## config.mk

```make
export PLATFORM = ihp-sg13g2
export DESIGN_NAME = ar_rx_multi
export DESIGN_NICKNAME = d
export VERILOG_FILES = /design/src/rtl/ar_rx_multi.sv
export SDC_FILE = /design/constraint.sdc
export NUM_CORES = 1
export LEC_CHECK = 0
export BUFFER_PORTS_ARGS = -buffer_cell sg13g2_buf_2
export CAP_MARGIN = 20
export CORE_MARGIN = 35
export CORE_UTILIZATION = 55
export DETAILED_ROUTE_END_ITERATION = 6
export PLACE_DENSITY = 0.79
export SYNTH_ARGS = -nofsm -noshare
export SYNTH_HDL_FRONTEND = slang
export SYNTH_SLANG_ARGS = --single-unit
```

## constraint.sdc

```tcl
create_clock -name clk -period 5 [get_ports clk]
set_input_delay 0.5 -clock clk [delete_from_list [all_inputs] [get_ports clk]]
set_output_delay 0.5 -clock clk [all_outputs]
set_load 0.005 [all_outputs]
```

## src/rtl/ar_rx_multi.sv

```systemverilog
// ARINC 429 multi-rate receiver.
// Synchronizes and decodes the HI/LO line pair, validates the pulse and null
// widths of each bit cell, assembles 32-bit words, checks odd parity and
// queues the words in a first-word-fall-through FIFO.
module ar_rx_multi #(
  parameter int FCLK     = 50000000,
  parameter int TOL      = 25,
  parameter int DEPTH    = 8,
  parameter int PAR_DROP = 0
) (
  input  logic                   clk,
  input  logic                   rst,
  input  logic                   in1,
  input  logic                   in0,
  input  logic [1:0]             mode,
  input  logic                   rx_ready,
  output logic                   rx_valid,
  output logic [31:0]            rx_data,
  output logic                   rx_perr,
  output logic [$clog2(DEPTH):0] rx_level,
  output logic                   ovf,
  output logic [7:0]             err_cnt
);

  localparam int AW   = $clog2(DEPTH);
  localparam int LW   = AW + 1;
  // Counters must hold the longest interval of interest: the 12.5 kb/s gap.
  localparam int G0_I = 2 * (FCLK / 12500);
  localparam int CW   = $clog2(G0_I + 1) + 1;

  localparam logic [CW-1:0] H0    = CW'((FCLK / 12500) / 2);
  localparam logic [CW-1:0] H1    = CW'((FCLK / 50000) / 2);
  localparam logic [CW-1:0] H2    = CW'((FCLK / 100000) / 2);
  localparam logic [CW-1:0] G0    = CW'(2 * (FCLK / 12500));
  localparam logic [CW-1:0] G1    = CW'(2 * (FCLK / 50000));
  localparam logic [CW-1:0] G2    = CW'(2 * (FCLK / 100000));
  localparam logic [CW-1:0] TOL_C = CW'(TOL);

  typedef enum logic [1:0] {
    S_WAIT_GAP,
    S_IDLE,
    S_PULSE,
    S_NULL
  } state_t;

  // ---------------------------------------------------------------------------
  // Input synchronizer and line decode
  // ---------------------------------------------------------------------------
  logic [1:0] sync1_reg, sync2_reg;
  logic       sym_hi, sym_lo, sym_null;

  // Two-flop synchronizer for the asynchronous line pair {in1, in0}.
  always_ff @(posedge clk) begin
    if (rst) begin
      sync1_reg <= 2'b00;
      sync2_reg <= 2'b00;
    end else begin
      sync1_reg <= {in1, in0};
      sync2_reg <= sync1_reg;
    end
  end

  assign sym_hi   = (sync2_reg == 2'b10);
  assign sym_lo   = (sync2_reg == 2'b01);
  assign sym_null = (sync2_reg == 2'b00);

  // ---------------------------------------------------------------------------
  // Receive FSM
  // ---------------------------------------------------------------------------
  state_t        state_reg, state_next;
  logic [CW-1:0] cnt_reg, cnt_next;
  logic [5:0]    bit_cnt_reg, bit_cnt_next;
  logic          bit_val_reg, bit_val_next;
  logic [31:0]   shift_reg, shift_next;
  logic [1:0]    mode_reg, mode_next;

  logic [CW-1:0] h_sel, g_sel, h_min, h_max, cnt_inc;
  logic          width_ok;
  logic          frame_err, word_done;
  logic [31:0]   word_full;
  logic          par_ok;

  // Half-bit width follows the mode latched at word start; the gap length
  // follows the live mode because it decides when the next word may start.
  always_comb begin
    h_sel = H2;
    g_sel = G2;
    case (mode_reg)
      2'd0:    h_sel = H0;
      2'd1:    h_sel = H1;
      default: h_sel = H2;
    endcase
    case (mode)
      2'd0:    g_sel = G0;
      2'd1:    g_sel = G1;
      default: g_sel = G2;
    endcase
  end

  assign h_min     = h_sel - TOL_C;
  assign h_max     = h_sel + TOL_C;
  assign cnt_inc   = (cnt_reg == '1) ? cnt_reg : cnt_reg + 1'b1;
  assign width_ok  = (cnt_reg >= h_min) && (cnt_reg <= h_max);
  assign word_full = {bit_val_reg, shift_reg[31:1]};
  assign par_ok    = ^word_full;

  // State register for the receive FSM.
  always_ff @(posedge clk) begin
    if (rst) begin
      state_reg   <= S_WAIT_GAP;
      cnt_reg     <= '0;
      bit_cnt_reg <= '0;
      bit_val_reg <= 1'b0;
      shift_reg   <= '0;
      mode_reg    <= 2'd0;
    end else begin
      state_reg   <= state_next;
      cnt_reg     <= cnt_next;
      bit_cnt_reg <= bit_cnt_next;
      bit_val_reg <= bit_val_next;
      shift_reg   <= shift_next;
      mode_reg    <= mode_next;
    end
  end

  // Next-state logic: width checks, bit assembly and framing errors.
  always_comb begin
    state_next   = state_reg;
    cnt_next     = cnt_reg;
    bit_cnt_next = bit_cnt_reg;
    bit_val_next = bit_val_reg;
    shift_next   = shift_reg;
    mode_next    = mode_reg;
    frame_err    = 1'b0;
    word_done    = 1'b0;

    case (state_reg)
      S_WAIT_GAP: begin
        // Any activity (or a disabled receiver) restarts the gap count.
        if (mode == 2'd3 || !sym_null) begin
          cnt_next = '0;
        end else if (cnt_inc >= g_sel) begin
          state_next = S_IDLE;
          cnt_next   = '0;
        end else begin
          cnt_next = cnt_inc;
        end
      end

      S_IDLE: begin
        mode_next = mode;
        cnt_next  = '0;
        if (mode == 2'd3) begin
          state_next = S_WAIT_GAP;
        end else if (sym_hi || sym_lo) begin
          state_next   = S_PULSE;
          cnt_next     = CW'(1);
          bit_cnt_next = '0;
          bit_val_next = sym_hi;
        end
      end

      S_PULSE: begin
        if (sym_null) begin
          if (width_ok) begin
            shift_next   = word_full;
            bit_cnt_next = bit_cnt_reg + 6'd1;
            cnt_next     = CW'(1);
            if (bit_cnt_reg == 6'd31) begin
              word_done  = 1'b1;
              state_next = S_WAIT_GAP;
            end else begin
              state_next = S_NULL;
            end
          end else begin
            frame_err = 1'b1;
          end
        end else if ((sym_hi && bit_val_reg) || (sym_lo && !bit_val_reg)) begin
          // Abort as soon as the pulse outgrows the window.
          if (cnt_reg >= h_max) begin
            frame_err = 1'b1;
          end else begin
            cnt_next = cnt_inc;
          end
        end else begin
          frame_err = 1'b1;
        end
      end

      S_NULL: begin
        if (sym_null) begin
          if (cnt_reg >= h_max) begin
            frame_err = 1'b1;
          end else begin
            cnt_next = cnt_inc;
          end
        end else if (sym_hi || sym_lo) begin
          if (width_ok) begin
            state_next   = S_PULSE;
            cnt_next     = CW'(1);
            bit_val_next = sym_hi;
          end else begin
            frame_err = 1'b1;
          end
        end else begin
          frame_err = 1'b1;
        end
      end

      default: state_next = S_WAIT_GAP;
    endcase

    if (frame_err) begin
      state_next = S_WAIT_GAP;
      cnt_next   = '0;
    end
  end

  // ---------------------------------------------------------------------------
  // Word hand-off and error counter
  // ---------------------------------------------------------------------------
  logic        push_reg;
  logic [31:0] push_data_reg;
  logic        push_perr_reg;
  logic [7:0]  err_cnt_reg;
  logic        err_inc;

  assign err_inc = frame_err || (word_done && !par_ok);

  // Register the completed word for the FIFO; bad-parity words may be dropped.
  always_ff @(posedge clk) begin
    if (rst) begin
      push_reg      <= 1'b0;
      push_data_reg <= '0;
      push_perr_reg <= 1'b0;
    end else begin
      push_reg      <= word_done && (par_ok || (PAR_DROP == 0));
      push_data_reg <= word_full;
      push_perr_reg <= !par_ok;
    end
  end

  // Saturating count of framing and parity errors.
  always_ff @(posedge clk) begin
    if (rst) begin
      err_cnt_reg <= '0;
    end else if (err_inc && (err_cnt_reg != 8'hFF)) begin
      err_cnt_reg <= err_cnt_reg + 8'd1;
    end
  end

  assign err_cnt = err_cnt_reg;

  // ---------------------------------------------------------------------------
  // First-word-fall-through FIFO
  // ---------------------------------------------------------------------------
  logic [32:0]   mem [DEPTH];
  logic [AW-1:0] wr_ptr_reg, rd_ptr_reg;
  logic [LW-1:0] level_reg;
  logic [32:0]   head;
  logic          ovf_reg;
  logic          full, pop, wr_en;

  assign full  = (level_reg == LW'(DEPTH));
  assign pop   = rx_valid && rx_ready;
  // When full, a push is only taken if a pop frees a slot in the same cycle.
  assign wr_en = push_reg && (!full || pop);

  // Storage array; {perr, data} per entry.
  always_ff @(posedge clk) begin
    if (wr_en) begin
      mem[wr_ptr_reg] <= {push_perr_reg, push_data_reg};
    end
  end

  // Pointers, occupancy and the sticky overflow flag.
  always_ff @(posedge clk) begin
    if (rst) begin
      wr_ptr_reg <= '0;
      rd_ptr_reg <= '0;
      level_reg  <= '0;
      ovf_reg    <= 1'b0;
    end else begin
      if (wr_en) begin
        wr_ptr_reg <= wr_ptr_reg + 1'b1;
      end
      if (pop) begin
        rd_ptr_reg <= rd_ptr_reg + 1'b1;
      end
      case ({wr_en, pop})
        2'b10:   level_reg <= level_reg + 1'b1;
        2'b01:   level_reg <= level_reg - 1'b1;
        default: level_reg <= level_reg;
      endcase
      if (push_reg && full && !pop) begin
        ovf_reg <= 1'b1;
      end
    end
  end

  assign head     = mem[rd_ptr_reg];
  assign rx_valid = (level_reg != '0);
  assign rx_data  = rx_valid ? head[31:0] : 32'd0;
  assign rx_perr  = rx_valid ? head[32] : 1'b0;
  assign rx_level = level_reg;
  assign ovf      = ovf_reg;

endmodule

```

## ihp-sg13g2_excerpts/config.mk

```make
# Excerpt of ihp-sg13g2/config.mk
# A value set with ?= is a default, which the design's own settings replace.
export DONT_USE_CELLS += \
sg13g2_lgcp_1 \
sg13g2_sighold \
sg13g2_slgcp_1 \
sg13g2_dfrbp_2
export IO_PLACER_V ?= Metal2
export IO_PLACER_H ?= Metal3
export CORE_MARGIN ?= 17.5
export PLACE_DENSITY ?= 0.65
export MIN_ROUTING_LAYER    ?= Metal2
export MAX_ROUTING_LAYER    ?= Metal5
```

## ihp-sg13g2_excerpts/tech.lef

```lef
# Excerpt of ihp-sg13g2/lef/sg13g2_tech.lef
LAYER Metal1
  TYPE ROUTING ;
  DIRECTION HORIZONTAL ;
  PITCH 0.42 ;
  WIDTH 0.16 ;
END Metal1
LAYER Metal2
  TYPE ROUTING ;
  DIRECTION VERTICAL ;
  PITCH 0.48 ;
  WIDTH 0.20 ;
END Metal2
LAYER Metal3
  TYPE ROUTING ;
  DIRECTION HORIZONTAL ;
  PITCH 0.42 ;
  WIDTH 0.20 ;
END Metal3
LAYER Metal4
  TYPE ROUTING ;
  DIRECTION VERTICAL ;
  PITCH 0.48 ;
  WIDTH 0.20 ;
END Metal4
LAYER Metal5
  TYPE ROUTING ;
  DIRECTION HORIZONTAL ;
  PITCH 0.42 ;
  WIDTH 0.20 ;
END Metal5
# Excerpt of ihp-sg13g2/lef/sg13g2_stdcell.lef
SITE CoreSite
  CLASS CORE ;
  SIZE 0.48 BY 3.78 ;
END CoreSite
```

## ihp-sg13g2_excerpts/setRC.tcl

```tcl
# Excerpt of ihp-sg13g2/setRC.tcl
# kohm/um and pF/um, for estimates until the routed wires are extracted.
set_layer_rc -layer Metal2 -resistance 2.53519E-03 -capacitance 1.69121E-04
set_layer_rc -layer Metal3 -resistance 1.54329E-03 -capacitance 1.82832E-04
set_layer_rc -layer Metal4 -resistance 6.31424E-04 -capacitance 1.66454E-04
set_layer_rc -layer Metal5 -resistance 6.84051E-04 -capacitance 8.57431E-05
set_wire_rc -signal -resistance 2.07259E-03 -capacitance 1.73072E-04
set_wire_rc -clock -resistance 2.48603E-03 -capacitance 1.44812E-04
```

## ihp-sg13g2_excerpts/cells.lib

```liberty
/* Parts of the Liberty data used for synthesis and timing (excerpt, values as in the source).
   Cells: for some kinds of gate, the type with the most instances after synthesis of run 1. It also
   covers part of the worst setup path after layout of run 1. Delay tables are given for some arcs
   of that path, cut to the rows and columns near its slews and loads. Where several tables fit an
   arc's edges, the slowest sets its delay; tables that set no delay on this path are left out.
   Everything else is left out. */
/* ihp-sg13g2/lib/sg13g2_stdcell_typ_1p20V_25C.lib */
library (sg13g2_stdcell_typ_1p20V_25C) {
  delay_model : table_lookup;
  capacitive_load_unit (1,pf);
  leakage_power_unit : "1pW";
  time_unit : "1ns";
  voltage_unit : "1V";
  nom_temperature : 25;
  nom_voltage : 1.2;
  operating_conditions (sg13g2_stdcell_typ_1p20V_25C) {
    process : 1;
    temperature : 25;
    voltage : 1.2;
  }
  lu_table_template (TIMING_DELAY_7x7ds1) {
    variable_1 : input_net_transition;
    variable_2 : total_output_net_capacitance;
  }
  cell (sg13g2_a21oi_1) {
    area : 9.072;
    cell_leakage_power : 114.477;
    pin (Y) {
      direction : "output";
      function : "!((A1*A2)+B1)";
      max_capacitance : 0.3;
      timing () {
        related_pin : "A1";
        timing_sense : negative_unate;
        timing_type : combinational;
        cell_fall (TIMING_DELAY_7x7ds1) {
          index_1 ("0.0186, 0.0966");
          index_2 ("0.001, 0.0234");
          values ( \
            "0.0394872, 0.134277", \
            "0.0686326, 0.176287" \
          );
        }
      }
    }
    pin (A1) {
      direction : "input";
      capacitance : 0.00301392;
    }
    pin (A2) {
      direction : "input";
      capacitance : 0.00304949;
    }
    pin (B1) {
      direction : "input";
      capacitance : 0.00287829;
    }
  }
  cell (sg13g2_buf_1) {
    area : 7.2576;
    cell_leakage_power : 110.317;
    pin (X) {
      direction : "output";
      function : "A";
      max_capacitance : 0.3;
      timing () {
        related_pin : "A";
        timing_sense : positive_unate;
        timing_type : combinational;
        cell_rise (TIMING_DELAY_7x7ds1) {
          index_1 ("0.0966, 0.174, 0.3294, 0.6408");
          index_2 ("0.0648, 0.108");
          values ( \
            "0.26469, 0.385024", \
            "0.286279, 0.406452", \
            "0.317797, 0.437829", \
            "0.363637, 0.483223" \
          );
        }
      }
    }
    pin (A) {
      direction : "input";
      capacitance : 0.00226339;
    }
  }
  cell (sg13g2_buf_2) {
    area : 9.072;
    pin (X) {
      direction : "output";
      function : "A";
      max_capacitance : 0.6;
      timing () {
        related_pin : "A";
        timing_sense : positive_unate;
        timing_type : combinational;
        cell_fall (TIMING_DELAY_7x7ds1) {
          index_1 ("0.0186, 0.0966");
          index_2 ("0.001, 0.0468");
          values ( \
            "0.0610477, 0.122568", \
            "0.0973287, 0.160149" \
          );
        }
      }
    }
    pin (A) {
      direction : "input";
      capacitance : 0.00261926;
    }
  }
  cell (sg13g2_dfrbpq_1) {
    area : 48.9888;
    cell_leakage_power : 510.516;
    pin (Q) {
      direction : "output";
      function : "IQ";
      max_capacitance : 0.3;
      timing () {
        related_pin : "CLK";
        timing_sense : non_unate;
        timing_type : rising_edge;
        cell_rise (TIMING_DELAY_7x7ds1) {
          index_1 ("0.0186, 0.0966, 0.174");
          index_2 ("0.039, 0.0648");
          values ( \
            "0.264872, 0.336742", \
            "0.303134, 0.374646", \
            "0.328671, 0.400172" \
          );
        }
      }
    }
    pin (CLK) {
      direction : "input";
      capacitance : 0.00276968;
    }
    pin (D) {
      direction : "input";
      capacitance : 0.00141962;
    }
    pin (RESET_B) {
      direction : "input";
      capacitance : 0.00508666;
    }
    ff (IQ,IQN) {
      clear : "RESET_B'";
      clocked_on : "CLK";
      next_state : "D";
    }
  }
  cell (sg13g2_mux2_1) {
    area : 18.144;
    cell_leakage_power : 246.339;
    pin (X) {
      direction : "output";
      function : "(!S*A0)+(S*A1)";
      max_capacitance : 0.3;
    }
    pin (A0) {
      direction : "input";
      capacitance : 0.00278055;
    }
    pin (A1) {
      direction : "input";
      capacitance : 0.00288461;
    }
    pin (S) {
      direction : "input";
      capacitance : 0.00505031;
    }
  }
  cell (sg13g2_mux4_1) {
    area : 38.1024;
    pin (X) {
      direction : "output";
      function : "(A0*(!S0*!S1))+(A1*(S0*!S1))+(A2*(!S0*S1))+(A3*(S0*S1))";
      max_capacitance : 0.3;
      timing () {
        related_pin : "S0";
        timing_sense : negative_unate;
        timing_type : combinational;
        when : "(A2 * !A3 * S1)";
        cell_fall (TIMING_DELAY_7x7ds1) {
          index_1 ("0.174, 0.3294, 0.6408");
          index_2 ("0.001, 0.0234");
          values ( \
            "0.259685, 0.3404", \
            "0.296848, 0.377372", \
            "0.352369, 0.433161" \
          );
        }
      }
    }
    pin (A0) {
      direction : "input";
      capacitance : 0.0027824;
    }
    pin (A1) {
      direction : "input";
      capacitance : 0.00275974;
    }
    pin (A2) {
      direction : "input";
      capacitance : 0.00278105;
    }
    pin (A3) {
      direction : "input";
      capacitance : 0.00284281;
    }
    pin (S0) {
      direction : "input";
      capacitance : 0.00824878;
    }
    pin (S1) {
      direction : "input";
      capacitance : 0.00501805;
    }
  }
  cell (sg13g2_nand2_1) {
    area : 7.2576;
    cell_leakage_power : 81.2456;
    pin (Y) {
      direction : "output";
      function : "!(A*B)";
      max_capacitance : 0.3;
      timing () {
        related_pin : "B";
        timing_sense : negative_unate;
        timing_type : combinational;
        cell_rise (TIMING_DELAY_7x7ds1) {
          index_1 ("0.0186, 0.0966, 0.174");
          index_2 ("0.001, 0.0234");
          values ( \
            "0.0264791, 0.090237", \
            "0.0522366, 0.133473", \
            "0.0659379, 0.1681" \
          );
        }
      }
    }
    pin (A) {
      direction : "input";
      capacitance : 0.00288593;
    }
    pin (B) {
      direction : "input";
      capacitance : 0.00297812;
    }
  }
}
```

# Cells and area after synthesis of run 1, for the excerpt's cell types
# cell_type count area_um2
set synth_cells_by_type {}
lappend synth_cells_by_type {dfrbpq_1 380 18615.7}
lappend synth_cells_by_type {mux2_1 271 4917.0}
lappend synth_cells_by_type {nand2_1 136 987.0}
lappend synth_cells_by_type {buf_1 121 878.2}
lappend synth_cells_by_type {a21oi_1 109 988.8}
lappend synth_cells_by_type {mux4_1 66 2514.8}
lappend synth_cells_by_type {buf_2 32 290.3}
lappend synth_cells_by_type {{other types (29)} 397 4076.8}
lappend synth_cells_by_type {{all cells} 1512 33268.7}

# Cell delays on the worst setup path of the routed design of run 1
# With extracted wires. A load is pins plus wire; the timer also models wire resistance, so a delay can differ from the table's value at that load.
dict set report layout_launch {
  path_type {register to output}
  launch_clk_at_ns 0.3198
}
# cell_type pins edges wire_delay_in_ns in_slew_ns load_cap_pF arc_delay_ns t_out_ns
set layout_path_arcs {}
lappend layout_path_arcs {dfrbpq_1 CLK->Q rise->rise 0.0000 0.0260 0.0628 0.3335 0.6533}
lappend layout_path_arcs {buf_1 A->X rise->rise 0.0018 0.2582 0.0682 0.3121 0.9672}
lappend layout_path_arcs {buf_1 A->X rise->rise 0.0014 0.2817 0.0781 0.3441 1.3127}
lappend layout_path_arcs {buf_1 A->X rise->rise 0.0019 0.3217 0.0998 0.4125 1.7271}
lappend layout_path_arcs {mux4_1 S0->X rise->fall 0.0010 0.4084 0.0116 0.3490 2.0770}
lappend layout_path_arcs {nand2_1 B->Y fall->rise 0.0002 0.0707 0.0057 0.0595 2.1368}
lappend layout_path_arcs {a21oi_1 A1->Y rise->fall 0.0000 0.0495 0.0051 0.0694 2.2062}
lappend layout_path_arcs {buf_2 A->X fall->fall 0.0001 0.0677 0.0095 0.0954 2.3017}
dict set report layout_path_end {
  arrival_time_ns 2.3019
  required_time_ns 4.5000
  path_slack_ns 2.1981
}

==> flow_summary.yaml, run 1 <==
sta:
  finalSetupViolCount: 0
  slew_violations: 0
  worstMarginPinSlew_ns: 0.784
  drv_fanout: 0
  max_slew_margin: 0.687
  layout_min_cycle_time_ns: 2.80
  finalSetupTns_ns: 0
  rsz0062_at_grt: "false"
  finalCritPeriodShare: 0.560
  hold-worst-slack_ns: 0.260
  finalClockSkew_ns: 0.00997
  max_freq_mhz: 357
  finalHoldViolations: 0
synth:
  syn_inst: 1512
  synth_top_flop_cell: "dfrbpq_1"
  ys_warn_count: 1
  synth.distinct_cells: 36
  yosys.area.top_type: "dfrbpq_1"
  ys_ff_latch: 380
  synth.cell_area_um2: 33300
  ys_seq_area_frac: 0.560
  synthTopCellsByArea: "dfrbpq_1 (56%), mux2_1 (15%), mux4_1 (7.6%), a21oi_1 (3.0%), nand2_1 (3.0%)"
  syn_area_per_cell_um2: 22.0
  synth_top_area_share: 0.560
global_route:
  grt.metal4_usage: 0.00107
  grtUsageTotal: 0.0707
  grt_pass1_wl_mm: 85.2
  gr-usage-metal2: 0.175
  grt_pass1_vias: 12400
  antenna_found_initial: 0
  gr-total-overflow: 0
  grt_max_degree: 9
  grt_busiest_layer: "Metal2"
  grt_use_metal3: 0.113
drt:
  vias: 11500
  detail_route.wl_per_cell_um: 28.0
  antenna_left: 0
  detail_route.first_pass.iterations: 4
  route.detailed.drc: 0
  drt-initial-drc-count: 514
  totalWireLength_mm: 54.5
  viasPerCell: 5.90
critical_path:
  worstPathCellList: "buf_1 > buf_1 > buf_1 > mux4_1 > nand2_1 > a21oi_1 > buf_2"
  cp_slowest_cell: "buf_1"
  required_ns: 4.50
  crit_fanout: 8
  critPathMostFrequentCell: "buf_1"
  worst-setup-path-type: "flip-flop to output port"
  max_stage_delay_ns: 0.41
  crit_path_end_kind: "output port"
  arrival_ns: 2.30
  cp-start-kind: "flip-flop"
  ff2ff_path_depth: 10
placed_design:
  io_buffer_count: 53
  dp_hpwl_mm: 40.7
  gp_congestion: 0.490
clock_tree:
  cts_hold_buf: 0
  cts.sink_count: 380
  cts-root-buf: "buf_8"
  cts.clk_slew.worst_paths_ns: 0.03
  cts_buffer_depth: 3
  post-cts-setup-buffers: 0
  clock_latency_ns: 0.32
  cts_resized: 0
  cts_tree: "done"
  cts_buffers: 57
  htreeDepth: 3
cells_and_area:
  utilization: 0.643
  fill_cells: 2734
  nets: 1955
  layout-drive-gt1-share: 0.0586
  syn_to_final_growth_pct: 14.9
  antennaDiodeCount: 0
  largest_register_ffs: 264
floorplan:
  core_um2: 59500
  start_util: 0.560
  die_x_um: 316
  boundaryPins: 54
  tap-cell-count: 0
  design.die.area_um2: 99800
  die_h_um: 316
  placementRows: 64
hold_path:
  min_path_type: "flip-flop to flip-flop"
  min_path_cells: 1
pwr:
  leakagePower_nw: 1550
  powerDensity_nw_per_um2: 172
  worst_ir_drop_vdd_uv: 1920
outcome:
  status: "completed"
run:
  max_cap_violations: 0
==> cell usage in the layout (no fill, tap or decap), types with 2 or more instances in the layout <==
cell type,n
or3_1,8
dfrbpq_1,380
mux2_1,271
or2_1,9
nor2_1,45
nand4_1,14
or4_1,3
nor4_1,6
nand3_1,26
o21ai_1,41
and2_1,8
a22oi_1,4
xor2_1,9
and3_1,2
a221oi_1,11
buf_16,48
inv_1,23
a21o_1,6
nor3_1,13
nand3b_1,9
xnor2_1,33
nor2b_1,51
tiehi,380
buf_8,9
and4_1,4
nand2b_1,48
buf_1,117
nand2_1,136
a21oi_1,109
mux4_1,66
buf_2,53
==> final timing paths <==
path,start,endpoint,slack (ns)
min reg2reg,sync1_reg[1],sync2_reg[1],0.26
min,sync1_reg[1],sync2_reg[1],0.26
max,flip-flop,rx_data[14],2.20
max reg2reg,cnt_reg[0],cnt_reg[1],2.51
==> cell families (layout without fill, tap and decap cells) <==
kind of cell / after synthesis / in the layout / synth area share
and+or+nand+nor: 384 / 384 / 0.0993
muxes: 337 / 337 / 0.223
other: 2 / 381 / 0.000436
DFF: 380 / 380 / 0.560
buffers and inverters: 195 / 251 / 0.0493
xor gates and xnor gates: 42 / 42 / 0.0183
AOI/OAI and AO/OA: 172 / 172 / 0.0497
==> cell type report <==
| cell class | count | area [um2] | share of cell area |
|---|---|---|---|
| Clock inverter | 1 | 10.9 | 0.000285 |
| Sequential cell | 380 | 18600 | 0.487 |
| Multi-Input combinational cell | 935 | 13000 | 0.340 |
| Timing Repair Buffer | 170 | 1330 | 0.0348 |
| Clock buffer | 57 | 2390 | 0.0625 |
| Inverter | 23 | 125 | 0.00327 |
| Tie cell | 381 | 2770 | 0.0723 |
==> layer usage <==
layer	wire length, um	part of all wire
Metal2	29800	0.55
Metal3	23800	0.44
Metal4	890	0.016
Metal5	0	0
==> cells in the mapped netlist (2+ instances only) <==
library cell and n:
a21o_1 6, xor2_1 9, buf_16 2, nand2_1 136
nand4_1 14, and2_1 8, nand3b_1 9, nor4_1 6
nand3_1 26, buf_4 16, nor3_1 13, nor2_1 45
or2_1 9, a221oi_1 11, or4_1 3, inv_1 23
a21oi_1 109, buf_1 121, a22oi_1 4, mux2_1 271
xnor2_1 33, and4_1 4, o21ai_1 41, mux4_1 66
nand2b_1 48, or3_1 8, nor2b_1 51, dfrbpq_1 380
buf_2 32, and3_1 2
==> per-stage QoR <==
step	std cells	setup slack (ns)	area, um2	power, mW
global route	1947	1.98	38200	6.71
floorplan	1891	3.20	36000	4.23
CTS	1947	2.12	38200	6.59
finish	1947	2.20	38200	6.57
detailed placement	1889	2.32	35800	4.24
global placement	1889	2.40	35800	4.24
==> worst max-delay path, delay by kind of cell, from the launching register on <==
| kind | cells | cell delay, ns |
|---|---|---|
| AO/OA/AOI/OAI | 1 | 0.07 |
| buffers and inverters | 4 | 1.16 |
| flip-flops | 1 | 0.33 |
| multiplexers | 1 | 0.35 |
| AND/OR/NAND/NOR | 1 | 0.06 |
==> where the power goes <==
part | internal (mW) | switching, mW
sequential | 4.12 | 0.00572
clock | 1.52 | 0.841
combinational | 0.0164 | 0.0631
No activity file was read; power rests on OpenSTA's default activity.
==> inputs of run 2 (changes only) <==
PLACE_DENSITY = 0.82   (was 0.79)
clock period = 2.4 ns   (was 5 ns; I/O delays follow)
==> run 2 against run 1 <==
Effect of this change:
- setup slack worse by 2.0 ns
- via count up 2.6%
- sequential cell count unchanged
- clock-buffer cell count unchanged
- combinational power up 120%
- largest cell class unchanged
==> flow_summary.yaml, run 2 (synthesis gave the netlist of run 1 again) <==
critical_path:
  rr_startpoint: "mode_reg[0]"
  arrival_ns: 2.41
  cp_slowest_cell: "a221oi_1"
  crit_fanout: 8
  crit_path_end_kind: "flip-flop"
  max_stage_delay_ns: 0.31
  cp-start-kind: "flip-flop"
  ff2ff_path_depth: 10
  worstPathCellList: "nor2_2 > or4_1 > a221oi_1 > nand3_1 > nand4_1 > nand3_1 > and3_1 > buf_1 > nand3b_1 > a221oi_1"
  crit_buf_inv: 1
  required_ns: 2.57
  regToRegEndpoint: "err_cnt[6]"
  cp_top_family: "simple AND/OR/NAND/NOR gates"
  worst-setup-path-type: "flip-flop to flip-flop"
  r2r_slack_ns: 0.16
pwr:
  clockPowerShare: 0.360
  switching_share: 0.139
  comb_power_share: 0.013
  leakagePower_nw: 1570
  p_int_mw: 11.8
  powerDensity_nw_per_um2: 357
  p_sw_mw: 1.91
  seqPwrFrac: 0.628
  worst_ir_drop_vdd_uv: 5370
  power.total_mw: 13.7
clock_tree:
  cts.clk_slew.worst_paths_ns: 0.03
  post-cts-setup-buffers: 0
  cts.sink_count: 380
  cts_buffer_depth: 3
  htreeDepth: 3
  clock_latency_ns: 0.32
  cts_buffers: 57
  cts_hold_buf: 0
  cts-root-buf: "buf_8"
  cts_resized: 0
  cts_tree: "done"
outcome:
  status: "completed"
sta:
  finalClockSkew_ns: 0.0144
  max_slew_margin: 0.803
  rsz0062_at_grt: "false"
  finalSetupViolCount: 0
  finalSetupTns_ns: 0
  slew_violations: 0
  worstMarginPinSlew_ns: 0.494
  max_freq_mhz: 446
  hold-worst-slack_ns: 0.0701
  layout_min_cycle_time_ns: 2.24
  finalHoldViolations: 0
  drv_fanout: 0
  finalCritPeriodShare: 0.934
global_route:
  antenna_found_initial: 0
  grtUsageTotal: 0.0716
  gr-total-overflow: 0
  grt_max_degree: 9
  grt_pass1_wl_mm: 86.2
  grt_pass1_vias: 12400
drt:
  vias: 11800
  route.detailed.drc: 0
  totalWireLength_mm: 55.3
  detail_route.wl_per_cell_um: 28.1
  drt-initial-drc-count: 685
  antenna_left: 0
  detail_route.first_pass.iterations: 5
  viasPerCell: 6.00
placed_design:
  gp_congestion: 0.505
  io_buffer_count: 53
  dp_cells: 1907
  dp_hpwl_mm: 41.0
cells_and_area:
  utilization: 0.646
  layout-drive-gt1-share: 0.0646
  antennaDiodeCount: 0
  largest_register_ffs: 264
  fill_cells: 2632
  nets: 1973
  syn_to_final_growth_pct: 15.4
  final_cell_mix: "dfrbpq_1 (380), tiehi (380), mux2_1 (271)"
  instances_no_fill: 1965
floorplan:
  core_um2: 59500
  boundaryPins: 54
  tap-cell-count: 0
  die_h_um: 316
  placementRows: 64
  die_x_um: 316
  start_util: 0.560
  design.die.area_um2: 99800
hold_path:
  min_path_cells: 2
  min_path_type: "primary input to flip-flop"
  hold_start: "in0"
  hold_end: "sync1_reg[0]"
run:
  max_cap_violations: 0
==> run 2: changes by cell type in the layout (fill, tap and decap cells not counted), sizes merged <==
cell / change
buf: +18
==> run 2: worst max-delay path by stage <==
stage,start,end,slack [ns],depth (start not counted)
6_report,mode_reg[0],err_cnt[6],0.16,10
3_3_place_gp,mode_reg[0],cnt_reg[1],0.42,10
3_5_place_dp,mode_reg[0],err_cnt[6],0.24,10
5_1_grt,mode_reg[0],err_cnt[6],0.01,10
4_1_cts,mode_reg[0],err_cnt[6],0.23,10
2_1_floorplan,mode_reg[1],err_cnt[0],0.65,14
==> run 2: power groups by stage <==
stage               Combinational [mW]  Sequential (mW)  Clock (mW)
floorplan                        0.146             8.67           0
global route                     0.197             8.60        5.17
finish                           0.172             8.60        4.93
detailed placement               0.155             8.68           0
CTS                              0.156             8.60        4.97
global placement                 0.152             8.68           0
==> run 2: final cells by class <==
cell class,instances,area [um2],area share
inverters,23,125,0.00326
multi-input cells,935,13000,0.338
repair buffers,188,1500,0.0391
clock buffers,57,2390,0.0622
tie cells,381,2770,0.0720
flip-flops and latches,380,18600,0.485
clock inverters,1,10.9,0.000283
==> run 2: worst reg2reg max path, delay by kind of cell (launching register included) <==
family / cells / stage delay, ns
flip-flops: 1 / 0.27
buffers and inverters: 1 / 0.16
AO/OA/AOI/OAI: 2 / 0.49
AND/OR/NAND/NOR: 7 / 1.17
==> run 2: per-stage QoR <==
step,setup slack (ns),cell area (um2)
after floorplan,0.649,36000
final,0.159,38400
after CTS,0.233,38400
after global routing,0.0117,38400
after global placement,0.422,36000
after detailed placement,0.244,36000
==> run 2: routing by layer <==
metal | share of wire | GRT usage | up-vias | wire length [um]
Metal5 | 0.00029 | 0 | - | 16
Metal2 | 0.55 | 0.184 | 5374 | 30300
Metal4 | 0.027 | 0.000640 | 2 | 1500
Metal1 | - | - | 6152 | -
Metal3 | 0.42 | 0.110 | 267 | 23500
==> inputs of run 3 (changes only) <==
REMOVE_ABC_BUFFERS = 1   (was not set)
==> run 3 against run 2 <==
Effect of this change:
- combinational power about the same
- die area unchanged
- critical path depth fell by 3
- critical path type is now flip-flop to output port
- critical endpoint is now rx_data[15]
- largest cell class unchanged
- highest routed layer unchanged
==> flow_summary.yaml, run 3 (synthesis gave the netlist of run 1 again) <==
global_route:
  grt_use_metal3: 0.108
  grt_max_degree: 9
  grt_pass1_vias: 12300
  grt_busiest_layer: "Metal2"
  grtUsageTotal: 0.0709
  gr-usage-metal2: 0.182
  grt_pass1_wl_mm: 84.7
  antenna_found_initial: 0
  gr-total-overflow: 0
  grt.metal4_usage: 0.00124
run:
  max_cap_violations: 0
placed_design:
  io_buffer_count: 53
  dpl_worst_slack_ns: 0.348
  dp_hpwl_mm: 40.4
  gp_congestion: 0.495
  place_area_um2: 36100
clock_tree:
  cts_buffer_depth: 3
  post-cts-setup-buffers: 0
  cts.clk_slew.worst_paths_ns: 0.03
  cts-root-buf: "buf_8"
  cts.sink_count: 380
  cts_resized: 0
  cts_tree: "done"
  htreeDepth: 3
  cts_hold_buf: 0
  clock_latency_ns: 0.33
  cts_buffers: 57
sta:
  finalSetupViolCount: 0
  finalCritPeriodShare: 0.883
  drv_fanout: 0
  setup_slack_ns: 0.281
  max_slew_margin: 0.790
  slew_violations: 0
  finalHoldViolations: 0
  max_freq_mhz: 472
  hold-worst-slack_ns: 0.0630
  rsz0062_at_grt: "false"
  worstMarginPinSlew_ns: 0.527
  finalSetupTns_ns: 0
  layout_min_cycle_time_ns: 2.12
  finalClockSkew_ns: 0.00841
critical_path:
  crit_path_end_kind: "output port"
  r2r_slack_ns: 0.29
  arrival_ns: 1.88
  cp-start-kind: "flip-flop"
  worst-setup-path-type: "flip-flop to output port"
  crit_fanout: 8
  required_ns: 2.16
pwr:
  leakagePower_nw: 1560
  worst_ir_drop_vdd_uv: 4430
  powerDensity_nw_per_um2: 356
drt:
  wl_metal2_mm: 30.3
  route.detailed.drc: 0
  viasPerCell: 5.96
  antenna_left: 0
  drt-initial-drc-count: 594
  vias: 11700
  detail_route.first_pass.iterations: 5
  detail_route.wl_per_cell_um: 27.7
  metal4WireLength_mm: 1.41
  route.metal3.wl_mm: 22.9
  totalWireLength_mm: 54.6
cells_and_area:
  final_area_um2: 38500
  antennaDiodeCount: 0
  utilization: 0.647
  layout-drive-gt1-share: 0.0654
  nets: 1980
  largest_register_ffs: 264
  final_cell_mix: "dfrbpq_1 (380), tiehi (380), mux2_1 (271)"
  syn_to_final_growth_pct: 15.6
floorplan:
  tap-cell-count: 0
  die_x_um: 316
  start_util: 0.560
  boundaryPins: 54
  placementRows: 64
  die_h_um: 316
  design.die.area_um2: 99800
  core_um2: 59500
hold_path:
  min_path_type: "primary input to flip-flop"
outcome:
  status: "completed"
## run 3: per-layer routing
metal | part of all wire | vias up
Metal1 | - | 6178
Metal2 | 0.56 | 5317
Metal3 | 0.42 | 242
Metal4 | 0.026 | 8
Metal5 | 0.00044 | -
## run 3: path summary, 6_finish.rpt
path,startpoint,endpoint,cells past startpoint
max,rx_level[1],rx_data[15],7
min,in0,sync1_reg[0],2
max reg2reg,mode_reg[0],err_cnt[1],10
min reg2reg,sync1_reg[0],sync2_reg[0],1
## run 3: stage by stage
step           instances  power (mW)
2_1_floorplan       1719        8.78
3_3_place_gp        1914        8.83
3_5_place_dp        1914        8.83
4_1_cts             1972        13.7
5_1_grt             1972        14.0
6_report            1972        13.7
## run 3: critical path, stage by stage, from the launching register on
cell      delay (ns)
dfrbpq_1        0.17
buf_1           0.13
nor4_1          0.48
buf_4           0.30
buf_1           0.10
buf_1           0.19
a21oi_1         0.08
buf_2           0.10
## run 3: area by class of cell
class	count	area (um2)
sequential	380	18600
inverter	23	125
multi-input combinational	935	13000
clock inverter	1	10.9
clock buffer	57	2390
tie	381	2770
timing repair buffer	195	1550
fill	2659	21000
## run 3: power by group
| group | total, mW | internal [mW] | switching, mW |
|---|---|---|---|
| Clock | 4.93 | 3.17 | 1.76 |
| Combinational | 0.171 | 0.0350 | 0.136 |
| Sequential | 8.61 | 8.59 | 0.0113 |
| Total | 13.7 | 11.8 | 1.90 |
